<file path="config.mk">
export PLATFORM = asap7
export DESIGN_NAME = calc_multi
export DESIGN_NICKNAME = d
export VERILOG_FILES = /design/src/rtl/calc_pkg.sv /design/src/rtl/calc_lane.sv /design/src/rtl/calc_multi.sv
export SDC_FILE = /design/constraint.sdc
export NUM_CORES = 1
export LEC_CHECK = 0
export BUFFER_PORTS_ARGS = -buffer_cell BUFx4_ASAP7_75t_R
export CAP_MARGIN = 5
export CORE_MARGIN = 2.5
export CORE_UTILIZATION = 55
export CORNER = TC
export DETAILED_ROUTE_END_ITERATION = 10
export PLACE_DENSITY = 0.79
export SYNTH_ARGS = -nofsm -noshare
export SYNTH_HDL_FRONTEND = slang
export SYNTH_SLANG_ARGS = --single-unit
export TNS_END_PERCENT = 20
</file>
<file path="constraint.sdc">
# times in ps, capacitances in fF
create_clock -name clk -period 600 [get_ports clk]
set_input_delay 120 -clock clk [delete_from_list [all_inputs] [get_ports clk]]
set_output_delay 120 -clock clk [all_outputs]
set_load 2 [all_outputs]
</file>
<file path="src/rtl/calc_pkg.sv">
// Shared constants and saturation helpers for the multi-lane binary calc datapath.
package calc_pkg;

  localparam logic MODE_BIPOLAR  = 1'b0;
  localparam logic MODE_UNIPOLAR = 1'b1;

  localparam int DEF_ACC_W = 12;
  localparam int DEF_N_CH  = 4;

  // Largest and smallest values representable in a w-bit signed accumulator.
  function automatic int sat_max(input int w);
    return (1 << (w - 1)) - 1;
  endfunction

  function automatic int sat_min(input int w);
    return -(1 << (w - 1));
  endfunction

endpackage

</file>
<file path="src/rtl/calc_lane.sv">
// One lane: XNOR contribution, saturating accumulator with sticky saturation flag.
module calc_lane
  import calc_pkg::*;
#(
  parameter int ACC_W = DEF_ACC_W
) (
  input  logic                    clk,
  input  logic                    rst,
  input  logic                    en,
  input  logic                    first,
  input  logic                    last,
  input  logic                    mode,
  input  logic                    w,
  input  logic                    x,
  input  logic signed [ACC_W-1:0] thr,
  output logic signed [ACC_W-1:0] sum,
  output logic                    sat,
  output logic                    acted
);

  localparam logic signed [ACC_W:0] MAX_V = (ACC_W + 1)'(sat_max(ACC_W));
  localparam logic signed [ACC_W:0] MIN_V = (ACC_W + 1)'(sat_min(ACC_W));

  logic signed [ACC_W-1:0] acc_reg;
  logic                    sat_reg;
  logic signed [ACC_W:0]   contrib;
  logic signed [ACC_W:0]   base;
  logic signed [ACC_W:0]   wide;
  logic                    clamp;

  always_comb begin
    contrib = '0;
    if (~(w ^ x))
      contrib = (ACC_W + 1)'(1);
    else if (mode == MODE_BIPOLAR)
      contrib = '1;
    base  = first ? '0 : {acc_reg[ACC_W-1], acc_reg};
    wide  = base + contrib;
    clamp = 1'b0;
    sum   = wide[ACC_W-1:0];
    if (wide > MAX_V) begin
      sum   = MAX_V[ACC_W-1:0];
      clamp = 1'b1;
    end else if (wide < MIN_V) begin
      sum   = MIN_V[ACC_W-1:0];
      clamp = 1'b1;
    end
    sat   = (first ? 1'b0 : sat_reg) | clamp;
    acted = (sum >= thr);
  end

  // The last beat hands its result to the output register and restarts the lane from zero.
  always_ff @(posedge clk) begin
    if (rst) begin
      acc_reg <= '0;
      sat_reg <= 1'b0;
    end else if (en) begin
      if (last) begin
        acc_reg <= '0;
        sat_reg <= 1'b0;
      end else begin
        acc_reg <= sum;
        sat_reg <= sat;
      end
    end
  end

endmodule

</file>
<file path="src/rtl/calc_multi.sv">
// N_CH-lane binary accumulate/threshold datapath with valid/ready input and one-entry output register.
module calc_multi
  import calc_pkg::*;
#(
  parameter int N_CH  = DEF_N_CH,
  parameter int ACC_W = DEF_ACC_W
) (
  input  logic                    clk,
  input  logic                    rst,
  input  logic                    in_valid,
  output logic                    in_ready,
  input  logic                    in_first,
  input  logic                    in_last,
  input  logic                    in_mode,
  input  logic [N_CH-1:0]         in_w,
  input  logic [N_CH-1:0]         in_x,
  input  logic [ACC_W-1:0]        thr,
  output logic                    out_valid,
  input  logic                    out_ready,
  output logic [N_CH*ACC_W-1:0]   out_acc,
  output logic [N_CH-1:0]         out_acted,
  output logic [N_CH-1:0]         out_sat
);

  logic                  accept;
  logic [N_CH*ACC_W-1:0] sum_next;
  logic [N_CH-1:0]       sat_next;
  logic [N_CH-1:0]       acted_next;
  logic                  out_valid_reg;
  logic [N_CH*ACC_W-1:0] out_acc_reg;
  logic [N_CH-1:0]       out_acted_reg;
  logic [N_CH-1:0]       out_sat_reg;

  assign in_ready = !out_valid_reg || out_ready;
  assign accept   = in_valid && in_ready;

  generate
    for (genvar gi = 0; gi < N_CH; gi++) begin : g_lane
      calc_lane #(.ACC_W(ACC_W)) u_lane (
        .clk   (clk),
        .rst   (rst),
        .en    (accept),
        .first (in_first),
        .last  (in_last),
        .mode  (in_mode),
        .w     (in_w[gi]),
        .x     (in_x[gi]),
        .thr   (thr),
        .sum   (sum_next[gi*ACC_W +: ACC_W]),
        .sat   (sat_next[gi]),
        .acted (acted_next[gi])
      );
    end
  endgenerate

  // A new last beat takes priority over a consume so results can stream back-to-back.
  always_ff @(posedge clk) begin
    if (rst) begin
      out_valid_reg <= 1'b0;
      out_acc_reg   <= '0;
      out_acted_reg <= '0;
      out_sat_reg   <= '0;
    end else if (accept && in_last) begin
      out_valid_reg <= 1'b1;
      out_acc_reg   <= sum_next;
      out_acted_reg <= acted_next;
      out_sat_reg   <= sat_next;
    end else if (out_ready) begin
      out_valid_reg <= 1'b0;
    end
  end

  assign out_valid = out_valid_reg;
  assign out_acc   = out_acc_reg;
  assign out_acted = out_acted_reg;
  assign out_sat   = out_sat_reg;

endmodule

</file>
<file path="asap7_excerpts/config.mk">
# From asap7/config.mk (excerpt)
# A value set with ?= is a default, which the design's own settings replace.
export DONT_USE_CELLS          = *x1p*_ASAP7* *xp*_ASAP7*
export DONT_USE_CELLS          += SDF* ICG*
export IO_PLACER_H             ?= M4
export IO_PLACER_V             ?= M5
export MIN_ROUTING_LAYER       ?= M2
export MIN_CLK_ROUTING_LAYER   ?= M4
export MAX_ROUTING_LAYER       ?= M7
</file>
<file path="asap7_excerpts/tech.lef">
# From asap7/lef/asap7_tech_1x_201209.lef (excerpt)
LAYER M1
  TYPE ROUTING ;
  DIRECTION VERTICAL ;
  PITCH 0.036 ;
  WIDTH 0.018 ;
END M1
LAYER M2
  TYPE ROUTING ;
  DIRECTION HORIZONTAL ;
  WIDTH 0.018 ;
  PITCH 0.045 0.036 ;
END M2
LAYER M3
  TYPE ROUTING ;
  DIRECTION VERTICAL ;
  PITCH 0.036 ;
  WIDTH 0.018 ;
END M3
LAYER M4
  TYPE ROUTING ;
  DIRECTION HORIZONTAL ;
  PITCH 0.048 ;
  WIDTH 0.024 ;
END M4
LAYER M5
  TYPE ROUTING ;
  DIRECTION VERTICAL ;
  PITCH 0.048 ;
  WIDTH 0.024 ;
END M5
LAYER M6
  TYPE ROUTING ;
  DIRECTION HORIZONTAL ;
  PITCH 0.064 ;
  WIDTH 0.032 ;
END M6
LAYER M7
  TYPE ROUTING ;
  DIRECTION VERTICAL ;
  PITCH 0.064 ;
  WIDTH 0.032 ;
  TYPE ROUTING ;
  DIRECTION VERTICAL ;
END M7
# From asap7/lef/asap7sc7p5t_28_R_1x_220121a.lef (excerpt)
SITE asap7sc7p5t
  CLASS CORE ;
  SIZE 0.054 BY 0.270 ;
END asap7sc7p5t
</file>
<file path="asap7_excerpts/setRC.tcl">
# From asap7/setRC.tcl (excerpt)
# kohm/um and fF/um, for estimates until the routed wires are extracted.
set_layer_rc -layer M2 -resistance 4.62311E-02 -capacitance 1.84542E-01
set_layer_rc -layer M3 -resistance 3.63251E-02 -capacitance 1.53955E-01
set_layer_rc -layer M4 -resistance 2.03083E-02 -capacitance 1.89434E-01
set_layer_rc -layer M5 -resistance 1.93005E-02 -capacitance 1.71593E-01
set_layer_rc -layer M6 -resistance 1.18619E-02 -capacitance 1.76146E-01
set_layer_rc -layer M7 -resistance 1.25311E-02 -capacitance 1.47030E-01
set_wire_rc -signal -resistance 3.23151E-02 -capacitance 1.73323E-01
set_wire_rc -clock -resistance 5.13971E-02 -capacitance 1.44549E-01
</file>
<file path="asap7_excerpts/cells.lib">
/* Excerpt of the cell library that the flow read, with its values unchanged. Cells: for some kinds
   of gate, the type with the most instances after synthesis of the first run. It also covers part
   of the worst setup path after synthesis of the first run. Delay tables are given for some arcs of
   that path. Where several tables fit an arc's edges, the slowest sets its delay; tables that set
   no delay on this path are left out. All files have the units and conditions of the first. Other
   cells, attributes and tables are omitted. */
/* asap7/lib/NLDM/asap7sc7p5t_AO_RVT_TT_nldm_211120.lib.gz */
library (asap7sc7p5t_AO_RVT_TT_nldm_211120) {
  delay_model : table_lookup;
  capacitive_load_unit (1,ff);
  leakage_power_unit : "1pW";
  time_unit : "1ps";
  voltage_unit : "1V";
  nom_temperature : 25;
  nom_voltage : 0.7;
  operating_conditions (PVT_0P7V_25C) {
    process : 1;
    temperature : 25;
    voltage : 0.7;
  }
  lu_table_template (delay_template_7x7_x1) {
    variable_1 : input_net_transition;
    variable_2 : total_output_net_capacitance;
  }
  cell (AO21x1_ASAP7_75t_R) {
    area : 0.08748;
    leakage_power () {
      value : 121.333;
    }
    pin (Y) {
      direction : output;
      function : "(A1 * A2) + (B)";
      max_capacitance : 46.08;
      timing () {
        related_pin : "A2";
        timing_sense : positive_unate;
        timing_type : combinational;
        cell_fall (delay_template_7x7_x1) {
          index_1 ("5, 10, 20, 40, 80, 160, 320");
          index_2 ("0.72, 1.44, 2.88, 5.76, 11.52, 23.04, 46.08");
          values ( \
            "18.8993, 21.9158, 27.1458, 36.7926, 55.5609, 92.9036, 167.492", \
            "20.3209, 23.341, 28.467, 38.1198, 56.8965, 94.2451, 168.837", \
            "23.3386, 26.3504, 31.5679, 41.2373, 60.0472, 97.4092, 171.982", \
            "28.2761, 31.4172, 36.8163, 46.514, 65.2414, 102.576, 177.176", \
            "35.1346, 38.3814, 43.853, 53.7463, 72.7057, 110.02, 184.604", \
            "44.605, 48.0888, 53.7249, 63.6852, 82.6602, 120.276, 195.039", \
            "57.8188, 61.7924, 67.9445, 78.1838, 97.1148, 134.594, 209.28" \
          );
        }
      }
    }
    pin (A1) {
      direction : input;
      capacitance : 0.556025;
      rise_capacitance : 0.556025;
      fall_capacitance : 0.547479;
    }
    pin (A2) {
      direction : input;
      capacitance : 0.57002;
      rise_capacitance : 0.57002;
      fall_capacitance : 0.56961;
    }
    pin (B) {
      direction : input;
      capacitance : 0.570737;
      rise_capacitance : 0.56451;
      fall_capacitance : 0.570737;
    }
  }
}
/* asap7/lib/NLDM/asap7sc7p5t_INVBUF_RVT_TT_nldm_220122.lib.gz */
library (asap7sc7p5t_INVBUF_RVT_TT_nldm_211120) {
  cell (BUFx2_ASAP7_75t_R) {
    area : 0.0729;
    leakage_power () {
      value : 136.426;
    }
    pin (Y) {
      direction : output;
      function : "A";
      max_capacitance : 92.16;
    }
    pin (A) {
      direction : input;
      capacitance : 0.534279;
      rise_capacitance : 0.534279;
      fall_capacitance : 0.53423;
    }
  }
  cell (INVx1_ASAP7_75t_R) {
    area : 0.04374;
    leakage_power () {
      value : 51.1588;
    }
    pin (Y) {
      direction : output;
      function : "!A";
      max_capacitance : 46.08;
    }
    pin (A) {
      direction : input;
      capacitance : 0.619928;
      rise_capacitance : 0.619928;
      fall_capacitance : 0.619647;
    }
  }
}
/* asap7/lib/NLDM/asap7sc7p5t_SEQ_RVT_TT_nldm_220123.lib */
library (asap7sc7p5t_SEQ_RVT_TT_nldm_220123) {
  cell (DFFHQNx1_ASAP7_75t_R) {
    area : 0.2916;
    leakage_power () {
      value : 229.737;
    }
    pin (QN) {
      direction : output;
      function : "IQN";
      max_capacitance : 46.08;
    }
    pin (CLK) {
      direction : input;
      capacitance : 0.474736;
      rise_capacitance : 0.474467;
      fall_capacitance : 0.474736;
    }
    pin (D) {
      direction : input;
      capacitance : 0.558822;
      rise_capacitance : 0.558822;
      fall_capacitance : 0.555706;
    }
    ff (IQN,IQNN) {
      clocked_on : "CLK";
      next_state : "!D";
    }
  }
}
/* asap7/lib/NLDM/asap7sc7p5t_SIMPLE_RVT_TT_nldm_211120.lib.gz */
library (asap7sc7p5t_SIMPLE_RVT_TT_nldm_211120) {
  lu_table_template (delay_template_7x7_x1) {
    variable_1 : input_net_transition;
    variable_2 : total_output_net_capacitance;
  }
  cell (AND2x2_ASAP7_75t_R) {
    area : 0.08748;
    leakage_power () {
      value : 149.786;
    }
    pin (Y) {
      direction : output;
      function : "(A * B)";
      max_capacitance : 92.16;
    }
    pin (A) {
      direction : input;
      capacitance : 0.483326;
      rise_capacitance : 0.483326;
      fall_capacitance : 0.470103;
    }
    pin (B) {
      direction : input;
      capacitance : 0.526322;
      rise_capacitance : 0.526025;
      fall_capacitance : 0.526322;
    }
  }
  cell (FAx1_ASAP7_75t_R) {
    area : 0.20412;
    pin (CON) {
      direction : output;
      function : "(!A * !B) + (!A * !CI) + (!B * !CI)";
      max_capacitance : 46.08;
      timing () {
        related_pin : "CI";
        timing_sense : negative_unate;
        timing_type : combinational;
        when : "(A * !B)";
        cell_fall (delay_template_7x7_x1) {
          index_1 ("5, 10, 20, 40, 80, 160, 320");
          index_2 ("0.72, 1.44, 2.88, 5.76, 11.52, 23.04, 46.08");
          values ( \
            "14.1164, 18.3907, 26.7797, 43.4338, 76.6163, 142.876, 275.386", \
            "15.781, 20.0678, 28.4641, 45.1133, 78.242, 144.532, 277.067", \
            "18.8853, 23.1991, 31.6901, 48.2413, 81.5051, 147.708, 280.161", \
            "24.4416, 29.6789, 38.1638, 54.9147, 88.1026, 154.165, 286.558", \
            "31.9266, 38.7484, 50.0536, 68.5818, 101.608, 168.002, 300.428", \
            "41.321, 50.6733, 65.5858, 90.7151, 128.481, 194.464, 326.891", \
            "53.2781, 65.7191, 86.0098, 119.375, 171.071, 249.173, 382.006" \
          );
        }
      }
    }
    pin (SN) {
      direction : output;
      function : "(A * B * !CI) + (A * !B * CI) + (!A * B * CI) + (!A * !B * !CI)";
      max_capacitance : 46.08;
    }
    pin (A) {
      direction : input;
      capacitance : 1.82696;
      rise_capacitance : 1.82329;
      fall_capacitance : 1.82696;
    }
    pin (B) {
      direction : input;
      capacitance : 1.99671;
      rise_capacitance : 1.99586;
      fall_capacitance : 1.99671;
    }
    pin (CI) {
      direction : input;
      capacitance : 1.49446;
      rise_capacitance : 1.4923;
      fall_capacitance : 1.49446;
    }
  }
  cell (OR2x2_ASAP7_75t_R) {
    area : 0.08748;
    pin (Y) {
      direction : output;
      function : "(A) + (B)";
      max_capacitance : 92.16;
      timing () {
        related_pin : "B";
        timing_sense : positive_unate;
        timing_type : combinational;
        cell_fall (delay_template_7x7_x1) {
          index_1 ("5, 10, 20, 40, 80, 160, 320");
          index_2 ("1.44, 2.88, 5.76, 11.52, 23.04, 46.08, 92.16");
          values ( \
            "22.7402, 26.1801, 31.8515, 41.8772, 60.9155, 98.477, 173.418", \
            "24.0987, 27.5225, 33.2169, 43.2571, 62.3079, 99.8879, 174.817", \
            "27.3217, 30.7461, 36.4453, 46.491, 65.5452, 103.114, 178.033", \
            "33.2661, 36.7419, 42.4701, 52.54, 71.5134, 109.112, 184.046", \
            "41.655, 45.286, 51.1951, 61.4608, 80.6826, 118.15, 193.069", \
            "53.1033, 57.0376, 63.2255, 73.6393, 92.5639, 130.781, 205.428", \
            "68.0405, 72.4828, 79.3239, 90.0236, 109.318, 146.76, 221.716" \
          );
        }
      }
    }
    pin (A) {
      direction : input;
      capacitance : 0.506717;
      rise_capacitance : 0.495458;
      fall_capacitance : 0.506717;
    }
    pin (B) {
      direction : input;
      capacitance : 0.520764;
      rise_capacitance : 0.520764;
      fall_capacitance : 0.519559;
    }
  }
}
</file>
### Word-level counts from Yosys, hierarchy flattened

Cells that the tools add are included.

| word-level totals | value |
|---|---|
| register bits after elaboration | 109 |
| input bits | 27 |
| output and inout bits | 58 |
| word-level logic and storage cells | 80 |

| operators by class | value |
|---|---|
| add/subtract/negate cells | 4 |
| order comparisons | 12 |
| muxes and demuxes | 39 |
| bitwise logic cells | 8 |
| reduce and logical (&&, ||, !) cells | 5 |

Operator list:

| operator | number |
|---|---|
| 12-bit 2-to-1 mux | 12 |
| 13-bit 2-to-1 mux | 9 |
| 13-bit adder | 4 |
| 13-bit by 12-bit > comparator with 1-bit output (second input constant) | 4 |
| 13-bit by 12-bit < comparator with 1-bit output (second input constant) | 4 |
| 12-bit >= comparator | 4 |
| 1-bit 2-to-1 mux | 18 |
| 1-bit OR | 4 |
| 1-bit bitwise XOR | 4 |
| 1-bit logical AND | 2 |
| 2-bit nonzero test | 1 |
| 1-bit zero test | 1 |
| 1-bit logical OR | 1 |

### Depth between registers and ports, before layout

Gate-level depths: netlist of the first run.

| depth | value |
|---|---|
| word-level depth | 8 |
| mapped depth | 20 |
| mapped depth without buffers | 17 |

### Hierarchy

Synthesis of the first run repeated with hierarchy kept, for this count alone.

| second synthesis, totals | value |
|---|---|
| cell total of the unflattened synthesis | 1252 |
| area total of the unflattened synthesis | 146.748 µm² |

Modules (own cells, without submodules):

| module | times used | cells an instance | area each (µm²) | seq. area each (µm²) |
|---|---|---|---|---|
| calc_lane | 4 | 250 | 28.446 | 3.791 |
| calc_multi | 1 | 252 | 32.965 | 16.621 |

### Worst setup path after synthesis of the first run

No wires, ideal clock.

| timing | value |
|---|---|
| kind | in2reg |
| from | input port in_first |
| to | register out_acted_reg[3], in the netlist out_acted[3] |
| library setup time | 17.4 ps |
| arrival | 654.6 ps |
| required time | 582.6 ps |
| path slack | -72.0 ps |
| stages on the path | 19 |
| buffers on the path | 6 |
| cell sequence | BUFx12f > BUFx6f > BUFx3 > BUFx3 > BUFx2 > BUFx3 > NOR2x1 > FAx1 > OR2x2 > OA33x2 > AO22x1 > AOI211x1 > OR2x2 > XNOR2x2 > AO21x1 > XNOR2x2 > AND4x1 > AO221x1 > OA21x2 |

| between the ends | value |
|---|---|
| cells in the longest elaborated chain, start to end | 6 |
| elaborated cells on any way between the ends | 7 |
| those cells by class | 1 x add/sub; 3 x order compare; 3 x mux |

Ends and longest elaborated chain:

| element | line | RTL |
|---|---|---|
| from (decl) | calc_multi.sv:12 | `input logic in_first,` |
| 13-bit 2-to-1 mux (*) | calc_lane.sv:37 | `base = first ? '0 : {acc_reg[ACC_W-1], acc_reg};` |
| 13-bit adder (*) | calc_lane.sv:38 | `wide = base + contrib;` |
| 13-bit by 12-bit < comparator with 1-bit output | calc_lane.sv:44 | `end else if (wide < MIN_V) begin` |
| 12-bit 2-to-1 mux | calc_lane.sv:44 |  |
| 12-bit 2-to-1 mux (*) | calc_lane.sv:41 | `if (wide > MAX_V) begin` |
| 12-bit >= comparator (*) | calc_lane.sv:49 | `acted = (sum >= thr);` |
| to (signal assigned) | calc_multi.sv:66 | `out_acted_reg <= acted_next;` |
| to (decl) | calc_multi.sv:31 | `logic [N_CH-1:0] out_acted_reg;` |

Every way passes the cells marked *; elsewhere a longest branch is shown, timed or not.
A chain may end at the register's enable or synchronous reset.

### Worst setup path after layout of the first run

Same ends and word-level chain as after synthesis.

### The excerpt's cells in the synthesized netlist of the first run

Cells by type:

| cell | number | area (µm²) |
|---|---|---|
| DFFHQNx1 | 109 | 31.784 |
| INVx1 | 109 | 4.768 |
| AO21x1 | 97 | 8.486 |
| BUFx2 | 91 | 6.634 |
| AND2x2 | 89 | 7.786 |
| OR2x2 | 32 | 2.799 |
| FAx1 | 8 | 1.633 |
| other types (43) | 736 | 87.101 |
| total | 1271 | 150.990 |

### Worst setup path after synthesis of the first run, arc by arc

No wires, ideal clock.

| launch | value |
|---|---|
| kind | in2reg |
| arrival at the input port | 120.0 ps |

Arc by arc:

| cell | arc | transitions | input transition (ps) | fanout | output load (fF) | cell delay (ps) | output arrival (ps) |
|---|---|---|---|---|---|---|---|
| BUFx12f | A to Y | fall to fall | 0.0 | 10 | 9.01 | 15.7 | 135.7 |
| BUFx6f | A to Y | fall to fall | 10.6 | 10 | 6.41 | 20.6 | 156.3 |
| BUFx3 | A to Y | fall to fall | 12.0 | 10 | 8.03 | 27.7 | 184.0 |
| BUFx3 | A to Y | fall to fall | 22.4 | 10 | 6.80 | 29.9 | 213.9 |
| BUFx2 | A to Y | fall to fall | 19.9 | 10 | 7.43 | 34.8 | 248.7 |
| BUFx3 | A to Y | fall to fall | 29.2 | 10 | 7.73 | 33.2 | 281.9 |
| NOR2x1 | B to Y | fall to rise | 22.1 | 1 | 1.49 | 16.5 | 298.4 |
| FAx1 | CI to CON | rise to fall | 21.4 | 7 | 4.40 | 40.9 | 339.3 |
| OR2x2 | B to Y | fall to fall | 68.0 | 1 | 0.55 | 36.9 | 376.3 |
| OA33x2 | B1 to Y | fall to fall | 10.3 | 4 | 2.52 | 42.0 | 418.3 |
| AO22x1 | B2 to Y | fall to fall | 20.9 | 2 | 1.86 | 33.7 | 451.9 |
| AOI211x1 | B to Y | fall to rise | 18.7 | 1 | 0.50 | 15.0 | 467.0 |
| OR2x2 | A to Y | rise to rise | 18.4 | 1 | 0.97 | 22.2 | 489.2 |
| XNOR2x2 | A to Y | rise to fall | 9.2 | 1 | 0.57 | 33.0 | 522.2 |
| AO21x1 | A2 to Y | fall to fall | 9.1 | 4 | 2.90 | 28.3 | 550.5 |
| XNOR2x2 | B to Y | fall to rise | 24.0 | 1 | 0.55 | 31.7 | 582.1 |
| AND4x1 | B to Y | rise to rise | 9.2 | 1 | 0.48 | 27.5 | 609.7 |
| AO221x1 | B2 to Y | rise to rise | 12.6 | 1 | 0.58 | 23.9 | 633.6 |
| OA21x2 | A2 to Y | rise to rise | 14.3 | 1 | 0.56 | 21.0 | 654.6 |

| at the end point | value |
|---|---|
| arrival | 654.6 ps |
| required time | 582.6 ps |
| path slack | -72.0 ps |

==> impl_results.md, run 1 <==
- Status: finished, final reports clean
- Routed wl M3: 1820 um
- R2r endpoint: out_acted[1]
- Post-synthesis cell type count: 50
- CTS root buf: BUFx4
- Hold EP: out_acc[25]
- Share of cells above drive strength 1: 0.455
- Filler instances: 1402
- Worst-path fanout max: 16
- Overflow after GRT: 0
- Register area: 31.8 um^2
- Hold Buf Count CTS: 0
- # resized after CTS: 0
- Hpwl dp: 3140 um
- Core footprint: 268 um^2
- Worst r2r src: g_lane[1].u_lane.acc_reg[4]
- Tcrit/Tclk final: 0.980
- Total track usage: 0.101
- Clock buffer depth: 2
- Nets: 1483
- Total chip power: 748 uW
- Via density: 8.34
- Commonest non-fill, non-tap cell in the layout: BUFx3
- Cts bufs inserted: 9
- Syn. warnings: 1
- Sink Count: 109
- Post-CTS setup buffers: 0
- RSZ-0062 raised after global routing: false
- Average size of a mapped cell: 0.119 um^2
- Final setup violation count: 0
- CTS tree: built
- Most frequent cells in the layout: 185 x BUFx3, 109 x DFFHQNx1, 108 x INVx1
- Clock transition at the registers of the reported paths: 35 ps
- Detailed Route Iter0 Violations: 430
- Drt total wl: 4050 um
- WP data arrival: 648 ps
- Hold WC Path Type: reg2reg
- Clock skew: 6.99 ps
- Hold path start: out_acc[25]
- Worst hold path stage count: 1
- Final min period: 588 ps
- Final hold slack: 59.7 ps
- Number of H-tree levels: 3
- Final hold violations: 0
- Post-DRT Antenna Nets: 0
- Width of the die: 21.6 um
- Area of the multi-input gates: 104 um^2
- M4 wire len: 689 um
- Max-cap viol count: 0
- DR pass1 iterations: 4
- Reg2reg setup slack: 38 ps
- Fmax: 1.70 GHz
- Routability cong.: 0.612
- Die H: 21.6 um
- Worst Setup End Kind: flop
- WL/cell: 2.57 um
- Area growth from synthesis to layout: 15.2%
- Syn Std Cell Area: 151 um^2
- DIE AREA: 465 um^2
- Remaining DRCs: 0
- Slew headroom: 0.359
- # rows: 60
- Pwr/cell area: 4300 nW/um^2
- I/O Buffers: 84
- Static leakage: 165 nW
- Syn_nets: 1306
- Worst Reg-to-Reg Cells: 16
- Yosys reg bits: 109
- Kind of critical path: in2reg
- Largest net degree at the start of global routing: 59
- Vias in the first global route: 11100
- Starting density of the core: 0.564
- Final slew viol count: 0
- Via count: 13100
- M2 wire length: 1480 um
- Setup crit start kind: input pin
- First-pass GRT wire length: 6050 um
- Syn Inst Count: 1271
- Clock Latency Late Sink: 73 ps
- Post-synthesis sequential area ratio: 0.211
- Worst-margin pin slew: 205 ps
- I/O pin count: 85
- Worst Path Required: 660 ps
- Ant diodes: 0
- Peak VDD IR: 2960 uV
[area by class of cell]
cell class | instances | area share
clock buffer | 10 | 0.00780
clock inverter | 5 | 0.00461
inverter | 112 | 0.0287
multi-input combinational | 931 | 0.600
sequential | 109 | 0.183
tap | 120 | 0.0201
timing repair buffer | 285 | 0.156
[worst max-delay path by stage]
stage / start / end / slack (ps) / depth (start not counted)
2_1_floorplan: in_mode / out_acted[2] / -62 / 19
3_3_place_gp: in_first / out_acted[3] / -51 / 17
3_5_place_dp: in_first / out_acted[3] / -60 / 17
4_1_cts: in_first / out_acted[3] / 18 / 17
5_1_grt: in_first / out_acted[3] / 4 / 17
6_report: in_first / out_acted[3] / 12 / 17
[cell usage after synthesis, drive strengths merged]
cell / instances / area [um^2]
AO211: 5 / 1.17
AOI21: 33 / 3.85
DFFHQN: 109 / 31.8
XOR2: 6 / 0.962
AO22: 23 / 3.03
NAND3: 6 / 0.962
NAND2: 67 / 6.15
OAI22: 34 / 4.96
OR2: 32 / 2.80
NOR2: 58 / 5.07
OR4: 23 / 2.35
AND2: 89 / 7.79
MAJ: 9 / 1.18
FA: 8 / 1.63
OAI21: 18 / 2.10
OA211: 67 / 7.81
AND5: 10 / 1.17
AO32: 9 / 1.05
AO221: 14 / 2.04
AOI22: 11 / 1.60
OA221: 1 / 0.233
INV: 112 / 4.97
OR5: 4 / 0.467
AO21: 101 / 8.89
OR3: 69 / 6.04
OA222: 1 / 0.175
AND4: 25 / 2.55
AO33: 2 / 0.292
XNOR2: 55 / 8.89
AOI221: 1 / 0.204
AOI211: 22 / 3.85
OA21: 53 / 5.41
OA22: 8 / 1.17
OA31: 5 / 1.09
AO31: 8 / 1.87
NOR3: 3 / 0.481
OA33: 8 / 1.17
AO222: 2 / 0.350
BUF: 119 / 9.84
AND3: 41 / 3.59
[stage by stage]
stage               instance area, um^2   util  instances  worst slack (ps)  TNS [ps]
finish                              174  0.650       1572              11.9         0
global route                        174  0.650       1572              4.29         0
CTS                                 174  0.650       1572              17.9         0
detailed placement                  172  0.642       1557             -60.2      -171
global placement                    172  0.642       1557             -51.2      -148
floorplan                           151      -       1271             -62.4      -215
[worst max-delay path, stage by stage]
cell	delay, ps
BUFx4	36
BUFx3	32
OR3x1	30
AO21x1	23
AO221x1	34
AO221x1	46
OA21x2	27
FAx1	53
NAND2x1	34
OA21x2	28
AO33x2	45
XNOR2x1	23
AO21x1	23
OR3x1	29
OAI21x1	13
AO221x1	26
OA21x2	21
[power breakdown]
group / internal (mW) / switching (mW) / total [mW]
clock: 0.0503 / 0.0862 / 0.136
sequential: 0.234 / 0.0134 / 0.248
combinational: 0.188 / 0.176 / 0.364
total: 0.472 / 0.275 / 0.748
[cells by family (layout without fill, tap and decap cells)]
kind of cell / Yosys count / in the layout / share of synthesized area
DFF: 109 / 109 / 0.211
AOI/OAI and AO/OA: 426 / 426 / 0.346
adders and majority gates: 17 / 17 / 0.0186
and+or+nand+nor: 427 / 427 / 0.261
xor gates and xnor gates: 61 / 61 / 0.0653
buffers and inverters: 231 / 412 / 0.0981
[metal layers]
layer,track usage,up-vias,share of wire
M1,-,4882,-
M2,0.252,7047,0.36
M3,0.191,1127,0.45
M4,0.0348,58,0.17
M5,0.0126,2,0.015
M6,0,0,0
M7,0,-,0
(Power assumes the default switching activity.)
==> run 2, diff against run 1 <==
--- a/config.mk
+++ b/config.mk
@@ -11,7 +11,7 @@
 export CORE_UTILIZATION = 55
 export CORNER = TC
 export DETAILED_ROUTE_END_ITERATION = 10
-export PLACE_DENSITY = 0.79
+export PLACE_DENSITY = 0.76
 export SYNTH_ARGS = -nofsm -noshare
 export SYNTH_HDL_FRONTEND = slang
 export SYNTH_SLANG_ARGS = --single-unit
==> constraint.sdc (replaced) <==
# times in ps, capacitances in fF
create_clock -name clk -period 680 [get_ports clk]
set_input_delay 136 -clock clk [delete_from_list [all_inputs] [get_ports clk]]
set_output_delay 136 -clock clk [all_outputs]
set_load 2 [all_outputs]
==> run 2 against run 1 <==
  * Combinational power shrank 22%
  * Worst setup slack better by 70 ps
  * Critical path depth is the same
  * Die area unchanged
  * Final cell count shrank 7.8%
  * Final area decreased by 6.0%
  * Non-clock buffer count down 122
  * Via count decreased by 4.1%
  * Total power fell by 16%
  * Clock-buffer cell count unchanged
  * Sequential power shrank 10%
  * Critical path type unchanged
  * Critical endpoint unchanged
==> impl_results.md, run 2 (synthesis results as in run 1) <==
- Peak VDD IR: 2100 uV (-29%)
- Power share of the clock group: 0.192 (+0.010)
- DIE AREA: 465 um^2 (unchanged)
- Commonest non-fill, non-tap cell in the layout: DFFHQNx1
- Cts bufs inserted: 9 (unchanged)
- Ant diodes: 0 (unchanged)
- CP max stage delay: 52 ps (about the same)
- Clock Latency Late Sink: 74 ps (about the same)
- Total track usage: 0.0981 (-0.00280)
- Via density: 8.68 (+4.0%)
- Die H: 21.6 um (unchanged)
- Pwr/cell area: 3850 nW/um^2 (-11%)
- Sw Pwr: 237 uW (-14%)
- I/O pin count: 85 (unchanged)
- Setup crit start kind: input pin
- # rows: 60 (unchanged)
- Static leakage: 147 nW (-11%)
- CTS tree: built
- DR pass1 iterations: 4 (unchanged)
- Worst-margin pin slew: 244 ps (+38.4 ps)
- Width of the die: 21.6 um (unchanged)
- Area growth from synthesis to layout: 8.30%
- Post-DRT Antenna Nets: 0 (unchanged)
- Starting density of the core: 0.564 (unchanged)
- Sequential power share: 0.354 (+0.023)
- Via count: 12600 (-4.1%)
- Final hold violations: 0 (unchanged)
- Sink Count: 109 (unchanged)
- Vias in the first global route: 10500 (-5.3%)
- RSZ-0062 raised after global routing: false
- Clock buffer depth: 2 (unchanged)
- WL/cell: 2.71 um (+5.1%)
- Fmax: 1.67 GHz
- WP data arrival: 656 ps (+8 ps)
- Worst-path fanout max: 24 (+8)
- Overflow after GRT: 0 (unchanged)
- Status: finished, final reports clean
- Nets: 1361 (-8.2%)
- Internal: 392 uW (-17%)
- Share of power burned in combinational logic: 0.454 (-0.032)
- Core footprint: 268 um^2 (unchanged)
- Share of cells above drive strength 1: 0.405 (-0.0500)
- Remaining DRCs: 0 (unchanged)
- Worst Path Required: 739 ps (+78 ps)
- Clock transition at the registers of the reported paths: 33 ps (-2 ps)
- Most common cell on crit path: OA21x2
- Hpwl dp: 2920 um (-7.1%)
- Slew headroom: 0.239 (-0.120)
- Final min period: 598 ps
- Detailed Route Iter0 Violations: 396 (-7.9%)
- Sw frac: 0.376 (+0.00818)
- Number of H-tree levels: 3 (unchanged)
- Final hold slack: 57.9 ps (-1.83 ps)
- Drt total wl: 3920 um (-3.0%)
- Non-Filler Instances: 1450 (-7.8%)
- I/O Buffers: 84 (unchanged)
- Routability cong.: 0.616 (+0.62%)
- Slowest stage cell, crit path: FAx1
- Fin util: 0.611 (-0.0388)
- Max-cap viol count: 0 (unchanged)
- Worst Setup End Kind: flop
- CTS root buf: BUFx4
- Tcrit/Tclk final: 0.879
- Post-CTS setup buffers: 0 (unchanged)
- Total chip power: 629 uW (-16%)
- Dpl cells: 1435 (-7.8%)
- # resized after CTS: 0 (unchanged)
- Hold Buf Count CTS: 0 (unchanged)
- Hold WC Path Type: reg2reg
- Kind of critical path: in2reg
- First-pass GRT wire length: 5900 um (-2.4%)
- Most frequent cells in the layout: 109 x DFFHQNx1, 108 x INVx1, 97 x AO21x1
- Clock skew: 9.22 ps (+2.22 ps)
- Final slew viol count: 0 (unchanged)
- Final setup violation count: 0 (unchanged)
- CP cell instances: BUFx4, INVx4, NAND2x2, INVx1, OR5x1, AO221x1, OA21x2, FAx1, NAND2x1, OA21x2, AO33x2, XNOR2x1, AO21x1, OR3x1, OAI21x1, AO221x1, OA21x2
- Largest net degree at the start of global routing: 66 (+12%)
- Fin Setup TNS: 0 ps (unchanged)
run 2: critical path: cells and delay by family:
kind | cells | cell delay (ps)
simple gates | 4 | 150
buf+inv | 3 | 73
compound gates | 8 | 212
xor+xnor | 1 | 22
fa+ha+maj | 1 | 52
run 2: final timing paths:
kind | cells after the start | slack [ps] | end | start
worst max-delay path | 17 | 82 | out_acted[3] | in_mode
worst max register to register | 16 | 90 | out_acted[0] | g_lane[0].u_lane.acc_reg[3]
worst min-delay path | 1 | 58 | out_acc[2] | out_acc[2]
worst min register to register | 1 | 58 | out_acc[2] | out_acc[2]
run 2: final cells by class:
class	instances	area, um^2
fill	1422	104
inverter	112	4.99
clock buffer	10	1.36
sequential	109	31.8
tap	120	3.50
timing repair buffer	163	16.1
clock inverter	5	1.39
multi-input combinational	931	104
run 2: metrics by stage:
step / setup slack (ps) / cell area [um^2]
finish: 82.1 / 164
global route: 72.5 / 164
CTS: 90.8 / 164
detailed placement: 11.8 / 161
global placement: 22.0 / 161
floorplan: -2.22 / 151
run 2: metal layers:
layer | wire length, um | GRT usage | part of all wire | vias up
M2 | 1500 | 0.252 | 0.38 | 6844
M5 | 43 | 0.0107 | 0.011 | 4
M7 | 0 | 0 | 0 | -
M1 | - | - | - | 4635
M4 | 646 | 0.0358 | 0.16 | 55
M3 | 1720 | 0.179 | 0.44 | 1043
M6 | 10 | 0 | 0.0025 | 0
run 2: power groups by stage:
| stage | Sequential [mW] | Combinational [mW] | Clock, mW |
|---|---|---|---|
| 2_1_floorplan | 0.222 | 0.235 | 0 |
| 3_3_place_gp | 0.231 | 0.282 | 0 |
| 3_5_place_dp | 0.231 | 0.283 | 0 |
| 4_1_cts | 0.222 | 0.284 | 0.119 |
| 5_1_grt | 0.224 | 0.296 | 0.125 |
| 6_report | 0.223 | 0.285 | 0.121 |
==> run 3, diff against run 2 <==
--- a/config.mk
+++ b/config.mk
@@ -8,10 +8,10 @@
 export BUFFER_PORTS_ARGS = -buffer_cell BUFx4_ASAP7_75t_R
 export CAP_MARGIN = 5
 export CORE_MARGIN = 2.5
-export CORE_UTILIZATION = 55
+export CORE_UTILIZATION = 65
 export CORNER = TC
 export DETAILED_ROUTE_END_ITERATION = 10
-export PLACE_DENSITY = 0.76
+export PLACE_DENSITY = 0.87
 export SYNTH_ARGS = -nofsm -noshare
 export SYNTH_HDL_FRONTEND = slang
 export SYNTH_SLANG_ARGS = --single-unit
==> run 3 against run 2 <==
  * Final area is 1.1% lower
  * Critical path type unchanged
  * Register-to-register slack worse by 4 ps
  * First-iteration DRC count is 7.6% higher
  * Combinational power hardly changed
  * Worst setup slack worse by 8.4 ps
  * Critical endpoint is now out_acted[2]
  * Non-clock buffer count is 8 lower
  * Utilization is 11 points higher
==> impl_results.md, run 3 (synthesis results as in run 1) <==
- Final slew viol count: 0 (unchanged)
- CP cell instances: BUFx4, OR2x2, OR3x1, AO32x1, AO21x1, OA21x2, FAx1, AND2x2, OR3x1, INVx1, OA211x2, OR2x2, XNOR2x2, AOI211x1, OA211x2, AO21x1, AO21x2
- Slew headroom: 0.238 (-0.000363)
- Starting density of the core: 0.670 (+0.106)
- Cts bufs inserted: 9 (unchanged)
- Area growth from synthesis to layout: 7.12%
- Peak VDD IR: 1750 uV (-17%)
- First-pass GRT wire length: 5860 um (-0.68%)
- Static leakage: 146 nW (-0.92%)
- Worst r2r src: g_lane[0].u_lane.acc_reg[3]
- Number of H-tree levels: 3 (unchanged)
- RSZ-0062 raised after global routing: false
- Worst Setup End Kind: flop
- Total chip power: 616 uW (-2.0%)
- Ant diodes: 0 (unchanged)
- Via count: 12600 (+0.15%)
- Sequential power share: 0.361 (+0.007)
- Share of power burned in combinational logic: 0.460 (+0.006)
- Dpl cells: 1417 (-1.3%)
- Detailed Route Iter0 Violations: 426 (+7.6%)
- DR pass1 iterations: 4 (unchanged)
- Commonest non-fill, non-tap cell in the layout: DFFHQNx1
- Clock skew: 6.56 ps (-2.65 ps)
- Remaining DRCs: 0 (unchanged)
- Pre-CTS WS: 5.22 ps (-6.60 ps)
- Buf/Inv on CP: 2 (-1)
- Clock Latency Late Sink: 71 ps (-2 ps)
- Power share of the clock group: 0.179 (-0.013)
- # rows: 55 (-8.3%)
- Largest net degree at the start of global routing: 71 (+7.6%)
- CTS tree: built
- Final setup violation count: 0 (unchanged)
- Fmax: 1.65 GHz (-1.4%)
- Drt total wl: 3840 um (-2.0%)
- Routability cong.: 0.640 (+3.8%)
- Non-Filler Instances: 1433 (-1.2%)
- Total track usage: 0.109 (+0.0107)
- Core footprint: 225 um^2 (-16%)
- Nets: 1353 (-0.59%)
- Final Cell Area: 162 um^2 (-1.1%)
- I/O pin count: 85 (unchanged)
- Worst-path fanout max: 21 (-13%)
- Hold path start: out_acc[1]
- Fin util: 0.718 (+0.107)
- Setup crit start kind: input pin
- WL/cell: 2.68 um (-0.88%)
- Post-CTS setup buffers: 0 (unchanged)
- Worst setup startpoint: in_first
- Via density: 8.79 (+1.3%)
- Die H: 20.2 um (-6.2%)
- Overflow after GRT: 0 (unchanged)
- Tcrit/Tclk final: 0.892 (+0.0123)
- # resized after CTS: 0 (unchanged)
- WP data arrival: 665 ps (+9 ps)
- Clock transition at the registers of the reported paths: 37 ps (+4 ps)
- Final min period: 606 ps (+8.37 ps)
- Width of the die: 20.2 um (-6.2%)
- Worst-margin pin slew: 244 ps (+0.116 ps)
- Hold WC Path Type: reg2reg
- Vias in the first global route: 10800 (+2.2%)
- Internal: 380 uW (-3.1%)
- Share of cells above drive strength 1: 0.401 (-0.00315)
- Reg2reg setup slack: 86 ps (-4 ps)
- Hold Buf Count CTS: 0 (unchanged)
- CTS root buf: BUFx4
- Final hold violations: 0 (unchanged)
- Status: finished, final reports clean
- I/O Buffers: 84 (unchanged)
- Clock buffer depth: 2 (unchanged)
- Final worst slack: 73.8 ps (-8.37 ps)
- DIE AREA: 410 um^2 (-12%)
- Max-cap viol count: 0 (unchanged)
- Post-DRT Antenna Nets: 0 (unchanged)
- Cell Area, Placed: 160 um^2 (-0.65%)
- Crit path max-delay family: compound AO/OA/AOI/OAI gates
- CP max stage delay: 59 ps (+7 ps)
- Kind of critical path: in2reg
- Pwr/cell area: 3810 nW/um^2 (-0.89%)
- Sw Pwr: 237 uW (about the same)
- Slowest stage cell, crit path: FAx1
- Sink Count: 109 (unchanged)
- Worst Path Required: 739 ps (about the same)
- Most frequent cells in the layout: 109 x DFFHQNx1, 108 x INVx1, 97 x AO21x1
- Hpwl dp: 2880 um (-1.2%)
- Sw frac: 0.384 (+0.00741)
## run 3: cell count changes in the layout (fill, tap and decap cells not counted), sizes merged
cell     change
INV          +4
BUF          -8
CKINVDC      -3
## run 3: power groups by stage
stage / clock, mW / combinational, mW / sequential [mW]
3_3_place_gp: 0 / 0.278 / 0.230
4_1_cts: 0.110 / 0.281 / 0.222
5_1_grt: 0.115 / 0.293 / 0.223
2_1_floorplan: 0 / 0.235 / 0.222
3_5_place_dp: 0 / 0.280 / 0.230
6_report: 0.111 / 0.284 / 0.222
## run 3: routing by layer
metal | GRT usage | wire length, um
M7 | 0 | 0
M4 | 0.0482 | 797
M3 | 0.198 | 1690
M5 | 0.0165 | 72
M6 | 0 | 3
M2 | 0.267 | 1280
## run 3: final cells by class
| cell class | count | area, um^2 |
|---|---|---|
| inverter | 112 | 4.99 |
| fill | 1173 | 63.6 |
| tap | 110 | 3.21 |
| clock inverter | 6 | 0.962 |
| multi-input combinational | 931 | 104 |
| timing repair buffer | 155 | 15.4 |
| sequential | 109 | 31.8 |
| clock buffer | 10 | 1.04 |
## run 3: metrics by stage
step                      setup TNS [ps]  hold slack, ps
after floorplan                    -2.85            56.5
after detailed placement               0            59.2
after global placement                 0            59.0
final                                  0            59.0
after global routing                   0            60.0
after CTS                              0            59.1
## run 3: worst paths after layout
kind,end,cells after the start
worst min-delay path,out_acc[1],1
worst max register to register,out_acted[0],15
worst max-delay path,out_acted[2],17
worst min register to register,out_acc[1],1
